## src/rtl/seq_fetch_unit_if.sv

```systemverilog
// Fetch-stage bus bundle: instruction memory port, decode-side valid/ready
// stream, execute redirect and status flags.
interface seq_fetch_unit_if #(
  parameter int unsigned XLEN = 64,
  parameter int unsigned AW   = 10
);
  logic            imem_req;
  logic [AW-1:0]   imem_addr;
  logic [31:0]     imem_rdata;
  logic            out_valid;
  logic            out_ready;
  logic [XLEN-1:0] out_pc;
  logic [31:0]     out_instr;
  logic            redir_valid;
  logic [XLEN-1:0] redir_pc;
  logic            halted;
  logic            misalign_err;

  modport master (
    output imem_req, imem_addr, out_valid, out_pc, out_instr, halted, misalign_err,
    input  imem_rdata, out_ready, redir_valid, redir_pc
  );

  modport slave (
    input  imem_req, imem_addr, out_valid, out_pc, out_instr, halted, misalign_err,
    output imem_rdata, out_ready, redir_valid, redir_pc
  );
endinterface

```

## src/rtl/seq_fetch_unit.sv

```systemverilog
// Sequential RV64 fetch stage: PC owner, 1-cycle imem reads, 2-entry output queue, redirect/halt.
// Optional FETCH_PERF_EN adds perf_fetched/perf_stall counters.
module seq_fetch_unit #(
  parameter int unsigned     XLEN     = 64,
  parameter logic [XLEN-1:0] RESET_PC = '0,
  parameter int unsigned     AW       = 10
) (
  input  logic               clk,
  input  logic               reset,
  seq_fetch_unit_if.master   bus
`ifdef FETCH_PERF_EN
  ,
  output logic [31:0]        perf_fetched,
  output logic [31:0]        perf_stall
`endif
);

  localparam logic [31:0] Ecall  = 32'h0000_0073;
  localparam logic [31:0] Ebreak = 32'h0010_0073;

  typedef enum logic [0:0] {StRun, StHalt} state_e;

  state_e          state_q, state_d;
  logic [XLEN-1:0] pc_q, pc_d;
  logic            epoch_q, epoch_d;
  logic            infl_q, infl_d;
  logic            infl_epoch_q;
  logic [XLEN-1:0] infl_pc_q;
  logic [XLEN-1:0] q_pc_q    [2];
  logic [31:0]     q_instr_q [2];
  logic            head_q, head_d;
  logic [1:0]      count_q, count_d;
  logic            misalign_q, misalign_d;

  logic       pop, push, issue, halt_word, tail;
  logic [2:0] occupancy;

  assign pop       = (count_q != 2'd0) && bus.out_ready;
  // Responses tagged with a stale epoch belong to a killed request.
  assign push      = infl_q && (infl_epoch_q == epoch_q) && !bus.redir_valid;
  assign halt_word = push && ((bus.imem_rdata == Ecall) || (bus.imem_rdata == Ebreak));
  assign occupancy = {1'b0, count_q} + {2'b00, infl_q} - {2'b00, pop};
  assign issue     = (state_q == StRun) && !bus.redir_valid && !reset && (occupancy < 3'd2);
  assign tail      = head_q ^ count_q[0];

  always_comb begin
    state_d    = state_q;
    pc_d       = pc_q;
    epoch_d    = epoch_q;
    infl_d     = 1'b0;
    head_d     = head_q;
    count_d    = count_q;
    misalign_d = misalign_q;
    if (bus.redir_valid) begin
      state_d    = StRun;
      pc_d       = {bus.redir_pc[XLEN-1:2], 2'b00};
      epoch_d    = ~epoch_q;
      head_d     = 1'b0;
      count_d    = 2'd0;
      misalign_d = misalign_q | (bus.redir_pc[1:0] != 2'b00);
    end else begin
      infl_d  = issue;
      head_d  = head_q ^ pop;
      count_d = count_q + {1'b0, push} - {1'b0, pop};
      if (issue) begin
        pc_d = pc_q + XLEN'(4);
      end
      // The request issued alongside the halting word is younger; flipping the epoch kills it.
      if (halt_word) begin
        state_d = StHalt;
        epoch_d = ~epoch_q;
      end
    end
  end

  always_ff @(posedge clk or posedge reset) begin
    if (reset) begin
      state_q      <= StRun;
      pc_q         <= RESET_PC;
      epoch_q      <= 1'b0;
      infl_q       <= 1'b0;
      infl_epoch_q <= 1'b0;
      infl_pc_q    <= '0;
      head_q       <= 1'b0;
      count_q      <= 2'd0;
      misalign_q   <= 1'b0;
      for (int i = 0; i < 2; i++) begin
        q_pc_q[i]    <= '0;
        q_instr_q[i] <= '0;
      end
    end else begin
      state_q      <= state_d;
      pc_q         <= pc_d;
      epoch_q      <= epoch_d;
      infl_q       <= infl_d;
      infl_epoch_q <= epoch_q;
      infl_pc_q    <= pc_q;
      head_q       <= head_d;
      count_q      <= count_d;
      misalign_q   <= misalign_d;
      if (push) begin
        q_pc_q[tail]    <= infl_pc_q;
        q_instr_q[tail] <= bus.imem_rdata;
      end
    end
  end

  assign bus.imem_req     = issue;
  assign bus.imem_addr    = pc_q[AW+1:2];
  assign bus.out_valid    = (count_q != 2'd0);
  assign bus.out_pc       = bus.out_valid ? q_pc_q[head_q] : '0;
  assign bus.out_instr    = bus.out_valid ? q_instr_q[head_q] : '0;
  assign bus.halted       = (state_q == StHalt);
  assign bus.misalign_err = misalign_q;

`ifdef FETCH_PERF_EN
  always_ff @(posedge clk or posedge reset) begin
    if (reset) begin
      perf_fetched <= '0;
      perf_stall   <= '0;
    end else begin
      if (bus.out_valid && bus.out_ready) begin
        perf_fetched <= perf_fetched + 32'd1;
      end
      if (bus.out_valid && !bus.out_ready) begin
        perf_stall <= perf_stall + 32'd1;
      end
    end
  end
`endif

endmodule

```

## src/flat_wrapper.sv

```systemverilog
// flat-port wrapper written by rule: the top's interface ports become plain ports
module seq_fetch_unit_flat 
#(
  parameter int unsigned     XLEN     = 64,
  parameter logic [XLEN-1:0] RESET_PC = '0,
  parameter int unsigned     AW       = 10
)
  (clk, reset, bus_imem_req, bus_imem_addr, bus_out_valid, bus_out_pc, bus_out_instr, bus_halted, bus_misalign_err, bus_imem_rdata, bus_out_ready, bus_redir_valid, bus_redir_pc);
  seq_fetch_unit_if #(.XLEN(XLEN), .AW(AW)) bus_i ();
  input  logic clk;
  input  logic reset;
  output wire logic [$bits(bus_i.imem_req)-1:0] bus_imem_req;
  output wire logic [$bits(bus_i.imem_addr)-1:0] bus_imem_addr;
  output wire logic [$bits(bus_i.out_valid)-1:0] bus_out_valid;
  output wire logic [$bits(bus_i.out_pc)-1:0] bus_out_pc;
  output wire logic [$bits(bus_i.out_instr)-1:0] bus_out_instr;
  output wire logic [$bits(bus_i.halted)-1:0] bus_halted;
  output wire logic [$bits(bus_i.misalign_err)-1:0] bus_misalign_err;
  input wire logic [$bits(bus_i.imem_rdata)-1:0] bus_imem_rdata;
  input wire logic [$bits(bus_i.out_ready)-1:0] bus_out_ready;
  input wire logic [$bits(bus_i.redir_valid)-1:0] bus_redir_valid;
  input wire logic [$bits(bus_i.redir_pc)-1:0] bus_redir_pc;
  assign bus_imem_req = bus_i.imem_req;
  assign bus_imem_addr = bus_i.imem_addr;
  assign bus_out_valid = bus_i.out_valid;
  assign bus_out_pc = bus_i.out_pc;
  assign bus_out_instr = bus_i.out_instr;
  assign bus_halted = bus_i.halted;
  assign bus_misalign_err = bus_i.misalign_err;
  assign bus_i.imem_rdata = bus_imem_rdata;
  assign bus_i.out_ready = bus_out_ready;
  assign bus_i.redir_valid = bus_redir_valid;
  assign bus_i.redir_pc = bus_redir_pc;
  seq_fetch_unit #(.XLEN(XLEN), .RESET_PC(RESET_PC), .AW(AW)) u_core (.clk(clk), .reset(reset), .bus(bus_i));
endmodule
```

## config.mk

```make
export PLATFORM = asap7
export DESIGN_NAME = seq_fetch_unit_flat
export DESIGN_NICKNAME = d
export VERILOG_FILES = /design/src/rtl/seq_fetch_unit_if.sv /design/src/rtl/seq_fetch_unit.sv /design/src/flat_wrapper.sv
export SDC_FILE = /design/constraint.sdc
export NUM_CORES = 1
export LEC_CHECK = 0
export ABC_AREA = 1
export BUFFER_PORTS_ARGS = -buffer_cell BUFx2_ASAP7_75t_R
export CAP_MARGIN = 10
export CELL_PAD_IN_SITES_DETAIL_PLACEMENT = 1
export CELL_PAD_IN_SITES_GLOBAL_PLACEMENT = 1
export CORE_ASPECT_RATIO = 1.2
export CORE_UTILIZATION = 50
export CORNER = BC
export DETAILED_ROUTE_END_ITERATION = 10
export MAX_ROUTING_LAYER = M5
export PLACE_DENSITY = 0.9
export SKIP_LAST_GASP = 1
export SLEW_MARGIN = 10
export SYNTH_ARGS = -nofsm -noshare
export SYNTH_HDL_FRONTEND = slang
export SYNTH_SLANG_ARGS = --single-unit
```

## constraint.sdc

```tcl
# times in ps, capacitances in fF
create_clock -name clk -period 1596 [get_ports clk]
set_input_delay 79.8 -clock clk [delete_from_list [all_inputs] [get_ports clk]]
set_output_delay 79.8 -clock clk [all_outputs]
set_load 2 [all_outputs]
```

==> results of run 1 <==
==> final timing paths <==
check	start	end	slack, ps	cells past startpoint
setup / recovery	bus_redir_valid	bus_imem_req	1066	7
hold / removal	reset	u_core.q_instr_q[7]	16	2
setup reg to reg	u_core.head_q	u_core.q_instr_q[53]	1175	5
hold reg to reg	u_core.infl_pc_q[3]	u_core.q_pc_q[67]	29	1
max in group asynchronous	reset	u_core.q_pc_q[47]	1365	4
min in group clk	bus_imem_rdata[2]	u_core.q_instr_q[2]	21	2
==> stage by stage <==
| stage | worst slack (ps) | instances | power, mW | util (%) |
|---|---|---|---|---|
| after global routing | 1058 | 2294 | 0.999 | 57.5 |
| final | 1066 | 2294 | 0.971 | 57.5 |
| after floorplan | 959 | 1977 | 0.714 | - |
| after global placement | 1096 | 2262 | 0.742 | 55.8 |
| after CTS | 1092 | 2293 | 0.972 | 57.4 |
| after detailed placement | 1094 | 2262 | 0.751 | 55.8 |
==> power by group through the flow <==
| stage | sequential [mW] | combinational [mW] | clock [mW] |
|---|---|---|---|
| 5_1_grt | 0.498 | 0.267 | 0.234 |
| 3_5_place_dp | 0.499 | 0.252 | 0 |
| 6_report | 0.493 | 0.254 | 0.225 |
| 4_1_cts | 0.493 | 0.253 | 0.226 |
| 2_1_floorplan | 0.493 | 0.221 | 0 |
| 3_3_place_gp | 0.496 | 0.246 | 0 |
==> layer usage <==
layer	part of all wire [%]	global-route usage, %
M7	0	-
M4	10	1.77
M2	35	29.2
M6	0	-
M5	3.0	2.45
M3	51	25.6
==> kinds of logic after synthesis <==
kind of cell / Yosys count
AO/OA/AOI/OAI: 598
XOR/XNOR: 18
buffers and inverters: 219
flip-flops: 320
other: 2
AND/OR/NAND/NOR: 500
==> layout make-up <==
class	count	area, um^2	area share (%)
clock inverter	7	1.63	0.574
inverter	105	4.83	1.70
sequential	320	121	42.7
tap	180	5.25	1.85
tie	322	14.1	4.95
multi-input combinational	1116	114	40.2
timing repair buffer	220	16.7	5.87
clock buffer	24	6.24	2.19
==> sequential cells by signal (all words and copies together), names as in the netlist <==
register	count
u_core.pc_q	62
u_core.q_pc_q	124
u_core.count_q	2
u_core.head_q	1
u_core.epoch_q	1
u_core.infl_pc_q	62
u_core.bus.halted	1
u_core.infl_epoch_q	1
u_core.q_instr_q	64
u_core.infl_q	1
u_core.bus.misalign_err	1
==> Yosys cell counts <==
cell         number
AND3x1           65
XOR2x2           14
NOR2x1          162
OAI21x1         145
XNOR2x2           1
BUFx12f           4
TIELOx1           1
AOI21x1         166
NAND3x1          13
TIEHIx1           1
AND4x1            2
BUFx4f            4
AND2x2           39
DFFASRHQNx1     320
XOR2x1            3
NOR3x1            8
NAND2x1         192
AO21x1          169
NAND2x2           7
INVx2             3
BUFx3             7
INVx3             4
OR2x2             2
AOI22x1          44
AND3x4            2
BUFx2            99
OA21x2           71
NOR2x2            4
OR4x1             4
INVx1            98
OAI22x1           3
==> reports/qor.csv, run 1 <==
stage;metric;value;unit
outcome;outcome;complete, no violations;
logic_synthesis;synth.ff_latch_count;320;
clock_network;cts_sinks;320;
critical_path;crit_path_end_kind;output pin;
timing;whs;16.0;ps
floorplan;die_width;22.4;um
critical_path;cp_num_buf_inv;4;
timing;hold_viol;0;
critical_path;max_stage_delay;61;ps
logic_synthesis;netlist_instances;1657;
timing;rsz0062_at_grt;false;
cells_and_area;fillCellCount;3381;
routing;viasPerCell;7.44;
clock_network;cts_buffers;18;
logic_synthesis;synthAdderAreaFrac;0;%
critical_path;critPathMostFrequentCell;BUFx2;
floorplan;dieArea;593;um^2
logic_synthesis;synth_area_leaders;DFFASRHQNx1 49%, AOI21x1 7.8%, OAI21x1 6.8%, NAND2x1 6.7%, AO21x1 5.9%;
timing;skew;7.44;ps
routing;drt_iter0_drc;341;
cells_and_area;finalInstanceArea;284;um^2
placed_design;dp_hpwl;4.25;mm
clock_network;clk_latency;69;ps
floorplan;pin_count;210;
routing;dr.pass1.iters;4;
clock_network;cts_setup_buffers;0;
clock_network;ctsResizeCount;0;
routing;wl_m2;2.12;mm
critical_path;path_delay_family;buffers and inverters;
flow_run;drv_cap;0;
critical_path;worstPathRequired;1516;ps
cells_and_area;diodes;0;
critical_path;cp_max_fo;55;
placed_design;placed_cell_area;276;um^2
logic_synthesis;yosysUniqueCellTypes;31;
critical_path;crit_type;in2out;
logic_synthesis;synth_comb_area_leader;compound AO/OA/AOI/OAI gates;
floorplan;core.rowCount;90;
critical_path;worstPathArrival;450;ps
logic_synthesis;synth_area;250;um^2
timing;relSlewSlack;28.1;%
routing;m3_length;3.07;mm
clock_network;cts_tree;done;
cells_and_area;drive_above_1_share;18.9;%
logic_synthesis;synth_compound_area_share;26.1;%
placed_design;gp_congestion;0.669;
placed_design;port_buffers;207;
floorplan;coreArea;495;um^2
power_and_ir_drop;internal_power;0.645;mW
logic_synthesis;yosys.area_share.xor_xnor;1.17;%
floorplan;die_h;26.5;um
critical_path;path_cells;BUFx2 -> BUFx3 -> INVx3 -> AND3x4 -> NAND2x2 -> NOR2x2 -> BUFx2;
routing;drc;0;
cells_and_area;syn2layout_area_growth;13.8;%
routing;dr_wl_m4;616;um
power_and_ir_drop;powerDensity;3410;nW/um^2
timing;fmax;1890;MHz
global_route;grt-ovfl-total;0;
logic_synthesis;ys_warn_count;1;
power_and_ir_drop;ir_drop;1.36;mV
global_route;grt_max_degree;116;
power_and_ir_drop;switchingPower;0.326;mW
power_and_ir_drop;leakage;130;nW
logic_synthesis;synth_top_area_share;48.6;%
clock_network;h-tree-depth;1;
floorplan;initial_core_util;50.5;%
power_and_ir_drop;combinationalPowerShare;26.1;%
global_route;grt_pass1_vias;16000;
timing;fin_crit_sh;33.2;%
timing;slew_violations;0;
critical_path;startpoint_type;input pin;
worst_hold_path;min_path_type;in2async;
global_route;grt_usage;15.8;%
logic_synthesis;synth-simple-area-share;18.5;%
timing;period_needed;530;ps
routing;ant_nets;0;
timing;worst_slew_pin_slew;230;ps
routing;routed_wl;5.99;mm
cells_and_area;layout_common_cells;320 x DFFASRHQNx1, 320 x TIEHIx1, 209 x BUFx2, 192 x NAND2x1, 169 x AO21x1;
clock_network;root_buffer;BUFx8;
timing;fin_setup_tns;0;ps
timing;setup_viol;0;
critical_path;slowest_stage;INVx3;
logic_synthesis;synth_top_area_cell;DFFASRHQNx1;
logic_synthesis;synth_seq_area_share;48.6;%
power_and_ir_drop;clockPowerShare;23.1;%
logic_synthesis;syn_area_per_cell;0.151;um^2
routing;via_count;17100;
cells_and_area;finalNetCount;2203;
power_and_ir_drop;pwr-share-seq;50.7;%
clock_network;clock_path_buffers;3;
clock_network;cts_hold_buf;0;
clock_network;path_clk_slew;15;ps
power_and_ir_drop;swShare;33.6;%
global_route;grt_pass1_wl;9.19;mm
routing;wl_per_cell;2.61;um
Power figures use the tool's default switching activity.
==> run 2: changes to the inputs <==
--- a/config.mk
+++ b/config.mk
@@ -5,17 +5,17 @@
 export SDC_FILE = /design/constraint.sdc
 export NUM_CORES = 1
 export LEC_CHECK = 0
-export ABC_AREA = 1
+export ABC_AREA = 0
 export BUFFER_PORTS_ARGS = -buffer_cell BUFx2_ASAP7_75t_R
 export CAP_MARGIN = 10
 export CELL_PAD_IN_SITES_DETAIL_PLACEMENT = 1
 export CELL_PAD_IN_SITES_GLOBAL_PLACEMENT = 1
 export CORE_ASPECT_RATIO = 1.2
-export CORE_UTILIZATION = 50
+export CORE_UTILIZATION = 43
 export CORNER = BC
 export DETAILED_ROUTE_END_ITERATION = 10
 export MAX_ROUTING_LAYER = M5
-export PLACE_DENSITY = 0.9
+export PLACE_DENSITY = 0.84
 export SKIP_LAST_GASP = 1
 export SLEW_MARGIN = 10
 export SYNTH_ARGS = -nofsm -noshare
==> constraint.sdc (replaced) <==
# times in ps, capacitances in fF
create_clock -name clk -period 458 [get_ports clk]
set_input_delay 22.9 -clock clk [delete_from_list [all_inputs] [get_ports clk]]
set_output_delay 22.9 -clock clk [all_outputs]
set_load 2 [all_outputs]
==> run 2 against run 1 <==
Against the previous run: sequential power grew to 3.5 times the previous value; worst setup slack worse by 1000 ps; cell count grew 5.8%; synthesized cell count shrank 8.4%; non-clock buffer count is 269 higher; worst hold slack worse by 13 ps; clock power increased to 3.6 times the previous value.
==> reports/qor.csv, run 2 <==
stage;metric;value;unit
power_and_ir_drop;pwr-share-seq;46.7;%
outcome;outcome;complete, no violations;
logic_synthesis;yosysUniqueCellTypes;31;
clock_network;root_buffer;BUFx8;
global_route;grt_max_degree;193;
clock_network;path_clk_slew;17;ps
cells_and_area;final_common_cell;BUFx2;
logic_synthesis;ys.flop_type;DFFASRHQNx1;
global_route;grt-ovfl-total;0;
clock_network;ctsResizeCount;0;
floorplan;pin_count;210;
power_and_ir_drop;ir_drop;5.66;mV
routing;drc;0;
clock_network;h-tree-depth;1;
logic_synthesis;synth.ff_latch_count;320;
global_route;grt_pass1_wl;8.84;mm
cells_and_area;drive_above_1_share;39.4;%
power_and_ir_drop;switchingPower;1.16;mW
clock_network;cts_sinks;320;
worst_hold_path;min_path_type;in2reg;
routing;routed_wl;5.74;mm
critical_path;reg2reg_from;u_core.count_q[0];
critical_path;worstPathRequired;435;ps
global_route;grt_pass1_vias;16400;
logic_synthesis;syn_area_per_cell;0.151;um^2
critical_path;cp_max_fo;132;
cells_and_area;layout_common_cells;470 x BUFx2, 320 x DFFASRHQNx1, 320 x TIEHIx1, 192 x NAND2x1, 172 x INVx1;
global_route;grt_usage;14.1;%
routing;dr.pass1.iters;4;
critical_path;crit_start;u_core.head_q;
routing;via_count;17200;
power_and_ir_drop;clockPowerShare;22.0;%
logic_synthesis;netlist_instances;1517;
cells_and_area;largest_reg_flops;124;
logic_synthesis;synth_most_common_cell;DFFASRHQNx1;
cells_and_area;syn2layout_area_growth;24.4;%
timing;relSlewSlack;21.6;%
placed_design;port_buffers;207;
timing;fmax;2490;MHz
flow_run;drv_cap;0;
floorplan;initial_core_util;43.4;%
floorplan;coreArea;527;um^2
timing;skew;7.03;ps
critical_path;crit_type;reg2out;
cells_and_area;layout.area.seq;121;um^2
cells_and_area;top_regs;u_core.q_pc_q: 124 flops, u_core.q_instr_q: 64 flops;
power_and_ir_drop;swShare;31.2;%
clock_network;clk_latency;68;ps
cells_and_area;diodes;0;
power_and_ir_drop;leakage;142;nW
critical_path;startpoint_type;flop;
clock_network;cts_buffers;18;
power_and_ir_drop;powerDensity;13100;nW/um^2
floorplan;dieArea;628;um^2
timing;slew_violations;0;
critical_path;endpoint;bus_out_pc[26];
critical_path;worstReg2RegEnd;u_core.pc_q[46];
cells_and_area;multi_input_area;91.4;um^2
timing;hold_viol;0;
routing;ant_nets;0;
logic_synthesis;synth_area;229;um^2
logic_synthesis;synth_top_area_share;53.0;%
timing;rsz0062_at_grt;false;
critical_path;r2r_cells;9;
routing;drt_iter0_drc;375;
logic_synthesis;synth_top_area_cell;DFFASRHQNx1;
clock_network;cts_tree;done;
critical_path;crit_path_end_kind;output pin;
floorplan;die_h;27.3;um
timing;worst_slew_pin_slew;251;ps
routing;viasPerCell;7.10;
logic_synthesis;synth_area_leaders;DFFASRHQNx1 53%, NAND2x1 7.4%, OA21x2 5.8%, OA211x2 5.4%, BUFx2 3.6%;
power_and_ir_drop;combinationalPowerShare;31.2;%
cells_and_area;finalNetCount;2331;
critical_path;worstPathArrival;379;ps
timing;whs;2.82;ps
logic_synthesis;synth_common_cells;320 x DFFASRHQNx1, 193 x NAND2x1, 173 x INVx1, 130 x OA21x2, 113 x BUFx2;
cells_and_area;largest-register;u_core.q_pc_q;
timing;fin_setup_tns;0;ps
clock_network;clock_path_buffers;3;
floorplan;die_width;23.1;um
placed_design;dp_hpwl;3.55;mm
routing;wl_per_cell;2.36;um
clock_network;cts_setup_buffers;0;
floorplan;core.rowCount;93;
logic_synthesis;async_flop_share;100;%
logic_synthesis;synth_seq_area_share;53.0;%
logic_synthesis;ys_warn_count;1;
cells_and_area;fillCellCount;3563;
power_and_ir_drop;internal_power;2.56;mW
timing;fin_crit_sh;87.7;%
critical_path;r2r_slack;59;ps
timing;period_needed;402;ps
placed_design;gp_congestion;0.599;
timing;setup_viol;0;
==> run 2: cell types whose count changed in the layout (fill, tap and decap cells not counted), moves of 26 or more <==
cell     change
OR3x1       +75
AND2x2      +48
OAI21x1    -142
OR4x1       +26
NOR2x1     -138
OA21x2      +59
AOI21x1    -102
AOI22x1     -43
INVx1       +75
AND3x1      -58
AO21x1     -102
BUFx2      +261
OA211x2    +106
==> run 2: worst min-delay path by stage <==
| stage | endpoint | cells past startpoint | from | slack (ps) |
|---|---|---|---|---|
| floorplan | u_core.pc_q[46] | 2 | bus_redir_pc[46] | 23 |
| global placement | u_core.infl_pc_q[63] | 1 | u_core.pc_q[63] | 36 |
| detailed placement | u_core.infl_pc_q[63] | 1 | u_core.pc_q[63] | 36 |
| CTS | u_core.pc_q[38] | 5 | bus_redir_pc[38] | 0.3 |
| global route | u_core.pc_q[15] | 5 | bus_redir_pc[15] | -0.2 |
| finish | u_core.pc_q[8] | 4 | bus_redir_valid | 3 |
==> run 2: cell type report <==
cell class,instances,area share [%]
Tie cell,322,4.95
Tap cell,186,1.91
Multi-Input combinational cell,907,32.1
Sequential cell,320,42.6
Clock buffer,27,2.51
Timing Repair Buffer,489,13.0
Inverter,173,2.69
Clock inverter,4,0.210
==> run 2: worst max-delay path: stages, from the launching register on <==
cell and delay, ps:
DFFASRHQNx1 52, BUFx6f 40, BUFx3 71, NAND2x1 28
OA211x2 22, BUFx2 17
==> run 2: power groups by stage <==
stage	Clock, mW	Combinational (mW)	Sequential (mW)
after floorplan	0	0.879	1.75
after global placement	0	1.02	1.75
after detailed placement	0	1.04	1.76
after CTS	0.826	1.14	1.74
after global routing	0.853	1.22	1.76
final	0.818	1.16	1.74
==> run 2: per-stage QoR <==
stage	total power, mW	cells	area (um^2)	util, %	setup WS (ps)
floorplan	2.62	1837	243	-	133
global placement	2.77	2133	257	48.7	108
detailed placement	2.80	2133	257	48.7	100
CTS	3.71	2419	283	53.7	80.3
global route	3.83	2428	285	53.9	52.0
finish	3.72	2428	285	53.9	56.4
==> run 2: what timing repair did <==
item | in CTS | in global routing
hold endpoints to repair | 129 | 38
hold buffers | 255 | 7
setup endpoints to repair | 0 | 0
==> run 2: cell families (layout without fill, tap and decap cells) <==
kind of cell,after synthesis,after routing,share of synthesized area [%]
AOI/OAI and AO/OA,415,415,19.7
DFF,320,320,53.0
other,2,322,0.0383
and+or+nand+nor,470,470,18.6
xor gates and xnor gates,22,22,1.54
buffers and inverters,288,693,7.01
==> run 2: per-layer routing <==
layer	vias up	wire length [um]	global-route usage [%]	share of wire, %
M3	1142	3090	24.3	54
M4	115	565	1.82	9.8
M1	6202	-	-	-
M2	9786	1950	24.3	34
M5	0	133	1.89	2.3
M6	0	0	-	0
M7	-	0	-	0
==> run 3: changes to the inputs <==
--- a/config.mk
+++ b/config.mk
@@ -16,6 +16,7 @@
 export DETAILED_ROUTE_END_ITERATION = 10
 export MAX_ROUTING_LAYER = M5
 export PLACE_DENSITY = 0.84
+export REMOVE_ABC_BUFFERS = 1
 export SKIP_LAST_GASP = 1
 export SLEW_MARGIN = 10
 export SYNTH_ARGS = -nofsm -noshare
==> run 3 against run 2 <==
Against the previous run: the run now ends with hold timing unresolved; first-iteration DRC count up 43%; via count increased by 0.79%; core utilization decreased by 0.24 points; critical path type unchanged; largest cell class unchanged; largest power group unchanged.
==> reports/qor.csv, run 3 (synthesis results as in run 2) <==
stage;metric;value;unit
placed_design;placed_cell_area;257;um^2
critical_path;slowest_stage;INVx2;
global_route;grt_max_degree;99;
cells_and_area;final_cell_count_no_fill;2413;
critical_path;r2r_slack;81;ps
worst_hold_path;hold_start;bus_redir_pc[13];
critical_path;max_stage_delay;71;ps
clock_network;path_clk_slew;18;ps
cells_and_area;diodes;0;
clock_network;clk_latency;71;ps
power_and_ir_drop;switchingPower;1.16;mW
placed_design;dp_slack;102;ps
floorplan;pin_count;210;
routing;ant_nets;0;
outcome;violations;hold timing;
routing;dr.pass1.iters;4;
timing;hold_viol;1;
clock_network;cts_sinks;320;
timing;setup_viol;0;
clock_network;ctsResizeCount;0;
cells_and_area;fillCellCount;3589;
routing;routed_wl;5.94;mm
cells_and_area;layout_common_cells;452 x BUFx2, 320 x DFFASRHQNx1, 320 x TIEHIx1, 192 x NAND2x1, 171 x INVx1;
timing;worst_slew_pin_slew;190;ps
placed_design;port_buffers;207;
floorplan;die_width;23.1;um
power_and_ir_drop;internal_power;2.56;mW
timing;relSlewSlack;40.5;%
worst_hold_path;min_path_cells;5;
outcome;outcome;finished with violations;
critical_path;path_delay_family;buffers and inverters;
critical_path;r2r_cells;8;
clock_network;h-tree-depth;1;
cells_and_area;final_util;53.7;%
cells_and_area;drive_above_1_share;39.1;%
clock_network;cts_buffers;18;
timing;fin_crit_sh;91.1;%
cells_and_area;finalInstanceArea;283;um^2
routing;wl_per_cell;2.46;um
critical_path;reg2reg_from;u_core.count_q[0];
critical_path;worstReg2RegEnd;u_core.pc_q[56];
routing;dr_wl_m4;625;um
global_route;grt_pass1_vias;16700;
global_route;grt_pass1_wl;9.18;mm
critical_path;crit_type;reg2out;
clock_network;root_buffer;BUFx8;
timing;rsz0062_at_grt;false;
global_route;grt-ovfl-total;0;
clock_network;cts_tree;done;
floorplan;coreArea;527;um^2
worst_hold_path;min_path_type;in2reg;
power_and_ir_drop;leakage;141;nW
clock_network;cts_setup_buffers;0;
placed_design;gp_congestion;0.603;
floorplan;dieArea;628;um^2
timing;whs;-0.224;ps
global_route;grt_usage;14.7;%
power_and_ir_drop;pwr-share-seq;46.7;%
power_and_ir_drop;ir_drop;4.87;mV
power_and_ir_drop;clockPowerShare;22.1;%
worst_hold_path;hold-path-endpoint;u_core.pc_q[13];
flow_run;drv_cap;0;
placed_design;dp_hpwl;3.80;mm
placed_design;dp_cells;2136;
routing;wl_m2;1.99;mm
timing;skew;9.74;ps
critical_path;worstPathRequired;435;ps
critical_path;path_depth;6;
timing;fmax;2400;MHz
floorplan;die_h;27.3;um
timing;slew_violations;0;
cells_and_area;syn2layout_area_growth;23.9;%
routing;via_count;17400;
timing;finalWorstSetupSlack;40.7;ps
cells_and_area;finalNetCount;2315;
routing;viasPerCell;7.20;
cells_and_area;largest_reg_flops;124;
cells_and_area;top_regs;u_core.q_pc_q: 124 flops, u_core.q_instr_q: 64 flops;
floorplan;initial_core_util;43.4;%
critical_path;path_cells;AO21x1 -> AOI21x1 -> OR2x2 -> INVx2 -> BUFx3 -> BUFx2;
critical_path;worstPathArrival;394;ps
critical_path;cp_num_buf_inv;3;
power_and_ir_drop;combinationalPowerShare;31.2;%
power_and_ir_drop;swShare;31.1;%
critical_path;cp_max_fo;52;
critical_path;crit_path_end_kind;output pin;
power_and_ir_drop;powerDensity;13100;nW/um^2
cells_and_area;final_common_cell;BUFx2;
routing;m3_length;3.20;mm
timing;period_needed;417;ps
routing;drt_iter0_drc;538;
cells_and_area;largest-register;u_core.q_pc_q;
critical_path;startpoint_type;flop;
floorplan;core.rowCount;93;
routing;drc;0;
clock_network;clock_path_buffers;3;
-- run 3: cell count changes in the layout (fill, tap and decap cells not counted), sizes merged --
cell / delta
CKINVDC: -1
BUF: -14
-- run 3: how the worst max path moves through the flow --
stage / startpoint / end / slack (ps)
after floorplan: u_core.head_q / u_core.q_instr_q[0] / -549
after global placement: u_core.count_q[0] / u_core.pc_q[30] / 110
after detailed placement: u_core.count_q[0] / u_core.pc_q[30] / 102
after CTS: u_core.count_q[0] / bus_imem_req / 49
after global routing: u_core.count_q[0] / bus_imem_req / 25
final: u_core.count_q[0] / bus_imem_req / 41
-- run 3: worst reg2reg max path: stages, from the launching register on --
cell,delay [ps]
DFFASRHQNx1,66
OA21x2,30
AOI21x1,11
OR2x2,53
INVx2,82
BUFx3,59
AND5x1,35
AO221x1,16
BUFx2,14
-- run 3: timing repair --
action	4_1_cts	5_1_grt
hold buffers	244	0
endpoints found under the hold margin	159	0
setup endpoints to repair	0	0
-- run 3: final cells by class --
cell class                      count  area (um^2)  area share (%)
Tie cell                          322         14.1            4.97
Clock buffer                       29         7.42            2.62
Clock inverter                      3        0.219          0.0772
Sequential cell                   320          121            42.8
Inverter                          173         7.61            2.69
Multi-Input combinational cell    907         91.4            32.3
Timing Repair Buffer              473         35.8            12.6
Tap cell                          186         5.42            1.91
-- run 3: power by group through the flow --
stage	logic, mW	registers (mW)	clock network, mW
5_1_grt	1.22	1.75	0.855
6_report	1.16	1.74	0.822
4_1_cts	1.15	1.74	0.828
2_1_floorplan	0.877	1.78	0
3_5_place_dp	1.04	1.76	0
3_3_place_gp	1.02	1.75	0
-- run 3: layer usage --
layer  up-vias  global-route usage (%)  share of wire, %
M6           0                       -                 0
M5           0                    1.69               2.0
M2        9878                    24.9                33
M3        1217                    25.7                54
M7           -                       -                 0
M4         115                    2.31                11
M1        6171                       -                 -
-- run 3: per-stage QoR --
step           total power, mW  setup TNS (ps)
2_1_floorplan             2.66         -149022
3_3_place_gp              2.77               0
3_5_place_dp              2.80               0
4_1_cts                   3.71               0
5_1_grt                   3.83               0
6_report                  3.72               0
